[src/rtl/serial_add_nbit_pkg.sv]
// add_defs: shared state encoding and width constants for the serial adder.
package add_defs;
  typedef enum logic {ST_IDLE = 1'b0, ST_RUN = 1'b1} state_t;
  localparam int ADD_W = 4;
  function automatic int cnt_w(input int n);
    return $clog2(n) + 1;
  endfunction
  localparam int ADD_CW = cnt_w(ADD_W);
endpackage

[src/rtl/serial_add_nbit_fa1bit.sv]
// fa1bit: combinational 1-bit full adder cell.
module fa1bit (
  input  logic i_a,
  input  logic i_b,
  input  logic i_c,
  output logic o_s,
  output logic o_co
);
  assign o_s  = i_a ^ i_b ^ i_c;
  assign o_co = (i_a & i_b) | (i_a & i_c) | (i_b & i_c);
endmodule

[src/rtl/serial_add_nbit.sv]
// serial_add_nbit: bit-serial N-bit adder, one bit per clock LSB first.
// Define SERIAL_ADD_OVF_EN to add a registered signed-overflow output ovf.
module serial_add_nbit
  import add_defs::*;
#(
  parameter int N  = ADD_W,
  parameter int CW = ADD_CW
) (
  input  logic         clk,
  input  logic         rst,
  input  logic         start,
  input  logic [N-1:0] A,
  input  logic [N-1:0] B,
  input  logic         ci,
  output logic         busy,
  output logic         done,
  output logic [N-1:0] s,
  output logic         co
`ifdef SERIAL_ADD_OVF_EN
  ,
  output logic         ovf
`endif
);
  state_t        r_state;
  logic [N-1:0]  r_sh_a, r_sh_b, r_sh_s, r_s;
  logic [CW-1:0] r_cnt;
  logic          r_cy, r_busy, r_done, r_co;
  logic          w_sbit, w_cout;
  fa1bit u_fa (
    .i_a (r_sh_a[0]),
    .i_b (r_sh_b[0]),
    .i_c (r_cy),
    .o_s (w_sbit),
    .o_co(w_cout)
  );
`ifdef SERIAL_ADD_OVF_EN
  logic r_ovf;
  assign ovf = r_ovf;
`endif
  always_ff @(posedge clk or posedge rst) begin
    if (rst) begin
      r_state <= ST_IDLE;
      r_sh_a  <= '0;
      r_sh_b  <= '0;
      r_sh_s  <= '0;
      r_s     <= '0;
      r_cnt   <= '0;
      r_cy    <= 1'b0;
      r_busy  <= 1'b0;
      r_done  <= 1'b0;
      r_co    <= 1'b0;
`ifdef SERIAL_ADD_OVF_EN
      r_ovf   <= 1'b0;
`endif
    end else begin
      r_done <= 1'b0;
      if (r_state == ST_IDLE) begin
        if (start) begin
          r_sh_a  <= A;
          r_sh_b  <= B;
          r_cy    <= ci;
          r_cnt   <= '0;
          r_state <= ST_RUN;
          r_busy  <= 1'b1;
        end
      end else begin
        r_sh_a <= r_sh_a >> 1;
        r_sh_b <= r_sh_b >> 1;
        r_sh_s <= {w_sbit, r_sh_s[N-1:1]};
        r_cy   <= w_cout;
        r_cnt  <= r_cnt + 1'b1;
        if (r_cnt == CW'(N - 1)) begin
          r_s     <= {w_sbit, r_sh_s[N-1:1]};
          r_co    <= w_cout;
          r_done  <= 1'b1;
          r_state <= ST_IDLE;
          r_busy  <= 1'b0;
`ifdef SERIAL_ADD_OVF_EN
          // r_cy here is the carry into the MSB position
          r_ovf   <= r_cy ^ w_cout;
`endif
        end
      end
    end
  end
  assign busy = r_busy;
  assign done = r_done;
  assign s    = r_s;
  assign co   = r_co;
endmodule

[config.mk]
export PLATFORM = asap7
export DESIGN_NAME = serial_add_nbit
export DESIGN_NICKNAME = d
export VERILOG_FILES = /design/src/rtl/serial_add_nbit_pkg.sv /design/src/rtl/serial_add_nbit_fa1bit.sv /design/src/rtl/serial_add_nbit.sv
export SDC_FILE = /design/constraint.sdc
export NUM_CORES = 1
export LEC_CHECK = 0
export BUFFER_PORTS_ARGS = -buffer_cell BUFx2_ASAP7_75t_R
export CORE_UTILIZATION = 60
export CORNER = WC
export CTS_CLUSTER_SIZE = 25
export DETAILED_ROUTE_END_ITERATION = 8
export GPL_TIMING_DRIVEN = 0
export PLACE_DENSITY = 0.95
export SLEW_MARGIN = 20
export SYNTH_ARGS = -nofsm -noshare
export SYNTH_HDL_FRONTEND = slang
export SYNTH_SLANG_ARGS = --single-unit
[constraint.sdc]
# times in ps, capacitances in fF
create_clock -name clk -period 862 [get_ports clk]
set_input_delay 43.1 -clock clk [delete_from_list [all_inputs] [get_ports clk]]
set_output_delay 43.1 -clock clk [all_outputs]
set_load 1 [all_outputs]
==> results.cfg, run 1 <==
[outcome]
outcome = finished clean

[clocking]
cts_tree = done
clkSinkCount = 23
postCtsSetupRepairBufs = 0
clk_path_buf_depth = 2
path_clk_slew_ps = 55
numCtsBuffers = 3
clk_latency_ps = 70
cts_max_level = 1
root_buffer = BUFx2

[worst_setup_path]
crit_path_max_fanout = 2
worstSetupPathType = reg2reg
critPathTopFamily = flip-flops
critPathMaxStageDelay_ps = 107
critPathBufInv = 1
crit_required_ps = 906
cp.arrival_ps = 372
worstSetupStartpointType = flop
crit_path_end_kind = flop
critPathSlowestCell = DFFASRHQNx1
crit_chain = INVx1 > FAx1 > AND4x1 > AOI21x1

[floorplanning]
die_area_sq_um = 52.6
die_h_um = 7.25
initial_core_util_pct = 62.2
core.rowCount = 19
die_w_um = 7.25
coreArea_sq_um = 26.6
pin_count = 19

[detailed_routing]
dr.pass1.iters = 2
ant_nets = 0
avgViaCountPerCell = 5.79
drcViolationCount = 0
vias = 1082
drt_iter0_drc = 41
wl_per_cell_um = 1.41
drt_wl_total_um = 263

[placement]
io_buffers = 17
dp_cells = 182
gp_congestion = 0.466
dp_hpwl_um = 202

[timing]
clock_skew_ps = 6.77
slew_headroom_pct = 54.0
min_period_ps = 328
max_freq_ghz = 3.05
rsz0062_at_grt = false
worst_pin_slew_ps = 147
hold_slack_ps = 21.2
maxSlewViolCount = 0
finalSetupViolCount = 0
hold_violations = 0
fin_crit_sh_pct = 38.0
fin_setup_tns_ps = 0

[pwr]
p_switching_mw = 0.0384
clockPowerShare_pct = 9.8
sw_frac_of_total_pct = 35.9
powerDensity_mw_per_mm2 = 5290
total_leakage_power_nw = 176
intPower_mw = 0.0684
p_seq_share_pct = 47.5
comb_power_share_pct = 42.7
ir_drop_mv = 2.49

[synthesis]
synth.top_cell.area_share_pct = 52.7
netlist_area_sq_um = 16.5
postSynthCellCount = 105
synth-seq-area-share_pct = 52.7
ys_types = 22
synth_warnings = 1
avgSynthCellArea_sq_um = 0.158
synth_largest_area_cell = DFFASRHQNx1
ys_top_cells_by_area = DFFASRHQNx1, AOI21x1, NAND2x1
synth_seq_cells = 23

[cells_and_area]
multi_input_area_sq_um = 5.96
antenna_cells = 0
area_growth_syn_to_layout_pct = 22.3
drive_above_1_share_pct = 32.2
fin_nets = 163
final_common_cell = BUFx2
layout.area.seq_sq_um = 8.72
layout_common_cells = BUFx2, DFFASRHQNx1, TIEHIx1
layoutNonFillerInstCount = 187
nFillCells = 147

[worst_hold_path]
hp-class = in2reg

[global_route]
grt_max_degree = 24
track_usage_pct = 6.69
grt_pass1_vias = 1080
grt_first_pass_wirelength_um = 438
grt_overflow = 0

[flow_run]
max-cap-violations = 0
[cells in the mapped netlist, drive strengths merged]
master and count:
AOI21 13, OA211 9, XNOR2 2, TIEHI 1
NOR2 1, OR3 1, DFFASRHQN 23, AO21 4
OR4 1, OA21 3, NAND2 12, AND4 5
AND3 2, BUF 8, AND2 1, INV 17
OAI21 1, FA 1
[metal layers]
layer	up-vias	part of all wire (%)	wire length (um)	track usage, %
M5	0	4.9	13	3.16
M6	0	0	0	0
M7	-	0	0	0
M4	15	8.7	23	2.11
M3	60	54	142	14.8
M1	405	-	-	-
M2	602	32	84	12.6
[cell type report]
cell class | instances | share of cell area [%]
Sequential cell | 23 | 43.1
Inverter | 17 | 3.96
Tie cell | 23 | 4.97
Tap cell | 38 | 5.48
Buffer | 8 | 5.12
Clock buffer | 4 | 1.44
Multi-Input combinational cell | 56 | 29.5
Timing Repair Buffer | 18 | 6.48
[worst paths after layout]
path / startpoint / end / slack (ps) / cells past startpoint
setup reg to reg: r_cy$_DFFE_PP0P_ / s[3]$_DFFE_PP0P_ / 534 / 4
setup / recovery: r_cy$_DFFE_PP0P_ / s[3]$_DFFE_PP0P_ / 534 / 4
min in group asynchronous: rst / s[3]$_DFFE_PP0P_ / 23 / 3
hold reg to reg: r_sh_b[1]$_DFFE_PP0P_ / r_sh_b[0]$_DFFE_PP0P_ / 79 / 1
max in group asynchronous: rst / r_sh_a[1]$_DFFE_PP0P_ / 797 / 3
hold / removal: B[1] / r_sh_b[1]$_DFFE_PP0P_ / 21 / 4
[cell families after synthesis]
group,count (synthesis),share of synthesized area (%)
other cells,1,0.264
compound gates,30,20.2
simple gates,23,12.7
flops,23,52.7
fa+ha+maj,1,1.23
xor+xnor,2,1.94
buf+inv,25,11.0
[tightest hold or removal path: cells and delay by family]
kind | cells | cell delay (ps)
AOI/OAI and AO/OA | 2 | 45
buffers and inverters | 1 | 23
and+or+nand+nor | 1 | 12
[stage by stage]
step | utilization [%] | instance area [sq um] | power (mW) | worst slack, ps
6_report | 76.1 | 20.2 | 0.107 | 534
5_1_grt | 76.1 | 20.2 | 0.111 | 524
4_1_cts | 76.1 | 20.2 | 0.107 | 534
3_5_place_dp | 74.7 | 19.9 | 0.0971 | 542
3_3_place_gp | 74.7 | 19.9 | 0.0954 | 548
2_1_floorplan | - | 17.5 | 0.0876 | 569
[timing repair]
item                      4_1_cts  5_1_grt
hold endpoints to repair       23        0
gates resized for setup         0        0
hold buffers                    1        0
[power groups by stage]
stage               clock network, mW  logic [mW]  registers (mW)
detailed placement                  0      0.0455          0.0516
CTS                            0.0107      0.0457          0.0507
global placement                    0      0.0444          0.0510
floorplan                           0      0.0376          0.0500
finish                         0.0105      0.0457          0.0508
global route                   0.0113      0.0479          0.0516
[state kept, by name, summed over array words and instances (netlist names)]
register and count:
busy 1, co 1, done 1, r_cnt 3
r_cy 1, r_sh_a 4, r_sh_b 4, r_sh_s 3
r_state 1, s 4
Note: power is estimated with default switching activity, not from simulation.
==> run 2: changes to the inputs <==
- CORE_UTILIZATION: 60 -> 56
- PLACE_DENSITY: 0.95 -> 0.92
- clock period: 862 -> 340 ps (I/O delays scaled with it)
==> run 2 against run 1 <==
Against the previous run:
- largest power group unchanged
- routed wire length grew 2.7%
- highest routed layer unchanged
- utilization fell by 0.41 points
- die area grew 5.2%
- total power grew to 2.6 times the previous value
- sequential cell count stayed put
- critical endpoint is now r_sh_s[3]$_DFFE_PP0P_
==> results.cfg, run 2 (synthesis gave the netlist of run 1 again) <==
[floorplanning]
core.rowCount = 19
coreArea_sq_um = 27.7
initial_core_util_pct = 59.7
die_area_sq_um = 55.3
pin_count = 19
die_h_um = 7.44
die_w_um = 7.44

[timing]
clock_skew_ps = 6.41
min_period_ps = 323
slew_headroom_pct = 53.6
fin_setup_tns_ps = 0
rsz0062_at_grt = false
maxSlewViolCount = 0
finalSetupViolCount = 0
hold_slack_ps = 9.94
hold_violations = 0
fin_crit_sh_pct = 95.0
max_freq_ghz = 3.10
worst_pin_slew_ps = 148

[cells_and_area]
fin_area_sq_um = 21.0
layoutNonFillerInstCount = 197
drive_above_1_share_pct = 36.5
layout_common_cells = BUFx2, DFFASRHQNx1, TIEHIx1
nFillCells = 130
fin_nets = 173
final_common_cell = BUFx2
area_growth_syn_to_layout_pct = 26.7
antenna_cells = 0

[placement]
dpl_cell_area_sq_um = 19.9
dp_hpwl_um = 199
dp_cells = 182
io_buffers = 17
gp_congestion = 0.469

[detailed_routing]
ant_nets = 0
dr.pass1.iters = 2
drt_wl_total_um = 270
avgViaCountPerCell = 5.74
vias = 1130
wl_per_cell_um = 1.37
drcViolationCount = 0
drt_iter0_drc = 20

[global_route]
track_usage_pct = 6.32
grt_first_pass_wirelength_um = 460
grt_pass1_vias = 1058
grt_max_degree = 24
grt_overflow = 0

[worst_setup_path]
crit_path_end_kind = flop
crit_required_ps = 383
cp.arrival_ps = 366
worstSetupStartpointType = flop
crit_path_max_fanout = 2
worstSetupPathType = reg2reg

[clocking]
clk_path_buf_depth = 2
clk_latency_ps = 70
cts_max_level = 1
path_clk_slew_ps = 58
numCtsBuffers = 3
cts_tree = done
root_buffer = BUFx2
clkSinkCount = 23

[outcome]
outcome = finished clean

[pwr]
total_leakage_power_nw = 185
ir_drop_mv = 7.30
powerDensity_mw_per_mm2 = 13200

[flow_run]
max-cap-violations = 0

[worst_hold_path]
hp-class = in2reg
-- run 2: changes by cell type in the layout (fill, tap and decap cells not counted) --
cell	previous run	this run
BUFx2	27	37
-- run 2: power by group --
part	switching (mW)	total [mW]	internal [mW]
clock network	0.0179	0.0272	0.00935
registers	0.0249	0.129	0.104
logic	0.0566	0.121	0.0645
-- run 2: per-stage QoR --
step	utilization (%)	setup WS, ps	total power [mW]
finish	75.7	17.0	0.277
CTS	75.4	6.20	0.273
global route	75.7	6.04	0.287
floorplan	-	47.0	0.222
global placement	71.7	27.2	0.242
detailed placement	71.7	7.92	0.246
-- run 2: final timing paths --
kind | endpoint | start | slack, ps | cells past startpoint
setup / recovery | r_sh_s[3]$_DFFE_PP0P_ | r_cy$_DFFE_PP0P_ | 17 | 4
hold / removal | r_sh_b[3]$_DFFE_PP0P_ | B[3] | 10 | 3
setup reg to reg | r_sh_s[3]$_DFFE_PP0P_ | r_cy$_DFFE_PP0P_ | 17 | 4
hold reg to reg | r_sh_b[1]$_DFFE_PP0P_ | r_sh_b[2]$_DFFE_PP0P_ | 80 | 1
max in group asynchronous | s[0]$_DFFE_PP0P_ | rst | 274 | 4
min in group asynchronous | r_sh_a[0]$_DFFE_PP0P_ | rst | 23 | 4
-- run 2: layout make-up --
cell class / instances / area (sq um) / share of cell area [%]
tie: 23 / 1.01 / 4.80
timing repair buffer: 28 / 2.04 / 9.74
clock buffer: 4 / 0.292 / 1.39
buffer: 8 / 1.04 / 4.94
sequential: 23 / 8.72 / 41.6
tap: 38 / 1.11 / 5.29
multi-input combinational: 56 / 5.96 / 28.4
inverter: 17 / 0.802 / 3.82
-- run 2: timing repair --
action,in CTS,in global routing
hold endpoints to repair,35,0
setup endpoints to repair,0,1
setup buffers,0,1
hold buffers,10,0
resized for setup,0,0
-- run 2: critical path: stages, from the launching register on --
cell and delay (ps):
DFFASRHQNx1 109, INVx1 30, FAx1 89, BUFx2 49
AOI21x1 17
-- run 2: layer usage --
layer	up-vias	track usage [%]	routed length, um
M7	-	0	0
M6	0	0	0
M5	0	3.25	13
M4	13	2.03	25
M3	72	12.8	145
M2	620	12.9	86
M1	425	-	-
==> run 3: changes to the inputs <==
- CELL_PAD_IN_SITES_DETAIL_PLACEMENT: default -> 1
- CELL_PAD_IN_SITES_GLOBAL_PLACEMENT: default -> 1
- CORE_UTILIZATION: 56 -> 46
- PLACE_DENSITY: 0.92 -> 0.89
==> run 3 against run 2 <==
Against the previous run:
- first-iteration DRC count down 30%
- routed wire length up 10%
- register-to-register slack worse by 3 ps
- combinational power about the same
- die area up 16%
- sequential share of layout area down 0.65 points
- cell count up 3.6%
- largest cell class unchanged
==> results.cfg, run 3 (synthesis gave the netlist of run 1 again) <==
[floorplanning]
pin_count = 19
die_area_sq_um = 64.0
core.rowCount = 21
die_h_um = 8.00
initial_core_util_pct = 49.1
coreArea_sq_um = 33.7
die_w_um = 8.00

[timing]
hold_slack_ps = 9.64
slew_headroom_pct = 54.3
worst_pin_slew_ps = 146
maxSlewViolCount = 0
hold_violations = 0
fin_setup_tns_ps = 0
max_freq_ghz = 3.07
fin_crit_sh_pct = 95.8
finalWorstSetupSlack_ps = 14.1
finalSetupViolCount = 0
clock_skew_ps = 7.45
min_period_ps = 326
rsz0062_at_grt = false

[worst_setup_path]
r2r_setup_slack_ps = 14
crit_path_max_fanout = 2
worstRegToRegCells = 4
cp.arrival_ps = 369
worstSetupPathType = reg2reg
crit_required_ps = 383
worstSetupStartpointType = flop
crit_path_end_kind = flop

[detailed_routing]
drcViolationCount = 0
avgViaCountPerCell = 5.54
drt_wl_total_um = 298
wl_m4_um = 23
dr.pass1.iters = 2
dr_wl_m3_um = 157
wl_per_cell_um = 1.46
vias = 1131
ant_nets = 0
wl_m2_um = 101
drt_iter0_drc = 14

[clocking]
clkSinkCount = 23
ctsResizeCount = 0
postCtsSetupRepairBufs = 0
cts_max_level = 1
clk_latency_ps = 71
cts_tree = done
root_buffer = BUFx2
path_clk_slew_ps = 57
postCtsHoldBufs = 14
numCtsBuffers = 3
clk_path_buf_depth = 2

[pwr]
p_total_mw = 0.274
ir_drop_mv = 3.00
powerDensity_mw_per_mm2 = 12800
total_leakage_power_nw = 188

[outcome]
outcome = finished clean

[cells_and_area]
drive_above_1_share_pct = 37.7
area_growth_syn_to_layout_pct = 28.7
nFillCells = 261
antenna_cells = 0
layout_common_cells = BUFx2, DFFASRHQNx1, TIEHIx1
final_common_cell = BUFx2
fin_nets = 176

[placement]
io_buffers = 17
gp_congestion = 0.461
dp_hpwl_um = 216
place_ws_ps = 19.5

[flow_run]
max-cap-violations = 0

[global_route]
grt_first_pass_wirelength_um = 513
grt_overflow = 0
grt.busiest_layer = M3
track_usage_pct = 6.17
gr-usage-m3_pct = 13.2
grt_max_degree = 24
use_m2_pct = 12.6
grt_pass1_vias = 1170
groute.layer.m4.usage_pct = 1.19

[worst_hold_path]
hp-class = in2reg
hold_path_depth = 3
## run 3: cell count changes in the layout (fill, tap and decap cells not counted)
cell / delta
BUFx2: +3
## run 3: worst max-delay path, stage by stage, from the launching register on
cell and delay [ps]:
DFFASRHQNx1 104, INVx1 32, FAx1 96, AND4x1 47
AOI21x1 19
## run 3: layer usage
layer	up-vias	part of all wire [%]
M7	-	0
M6	0	0
M5	0	5.4
M4	16	7.7
M3	60	53
M2	624	34
M1	431	-
## run 3: path summary, 6_finish.rpt
path	from	to
max in group asynchronous	rst	busy$_DFFE_PP0P_
setup reg to reg	r_sh_b[0]$_DFFE_PP0P_	s[3]$_DFFE_PP0P_
setup / recovery	r_sh_b[0]$_DFFE_PP0P_	s[3]$_DFFE_PP0P_
hold / removal	A[3]	r_sh_a[3]$_DFFE_PP0P_
hold reg to reg	r_sh_b[2]$_DFFE_PP0P_	r_sh_b[1]$_DFFE_PP0P_
min in group asynchronous	rst	r_sh_b[1]$_DFFE_PP0P_
## run 3: layout make-up
cell class                 count  area, sq um  area share (%)
timing repair buffer          31         2.26            10.6
sequential                    23         8.72            40.9
tie                           23         1.01            4.72
multi-input combinational     56         5.96            28.0
inverter                      17        0.802            3.76
buffer                         8         1.04            4.86
tap                           42         1.22            5.75
clock buffer                   4        0.292            1.37
## run 3: report_power, final
part / switching [mW] / leakage, nW / internal [mW]
Clock: 0.0177 / 3.77 / 0.00935
Combinational: 0.0562 / 129 / 0.0617
Sequential: 0.0246 / 55.7 / 0.104
Total: 0.0985 / 188 / 0.175
## run 3: stage by stage
step	area [sq um]	util, %	std cells
floorplan	17.5	-	127
global placement	20.0	59.3	186
detailed placement	20.0	59.4	186
CTS	21.3	63.2	204
global route	21.3	63.2	204
finish	21.3	63.2	204
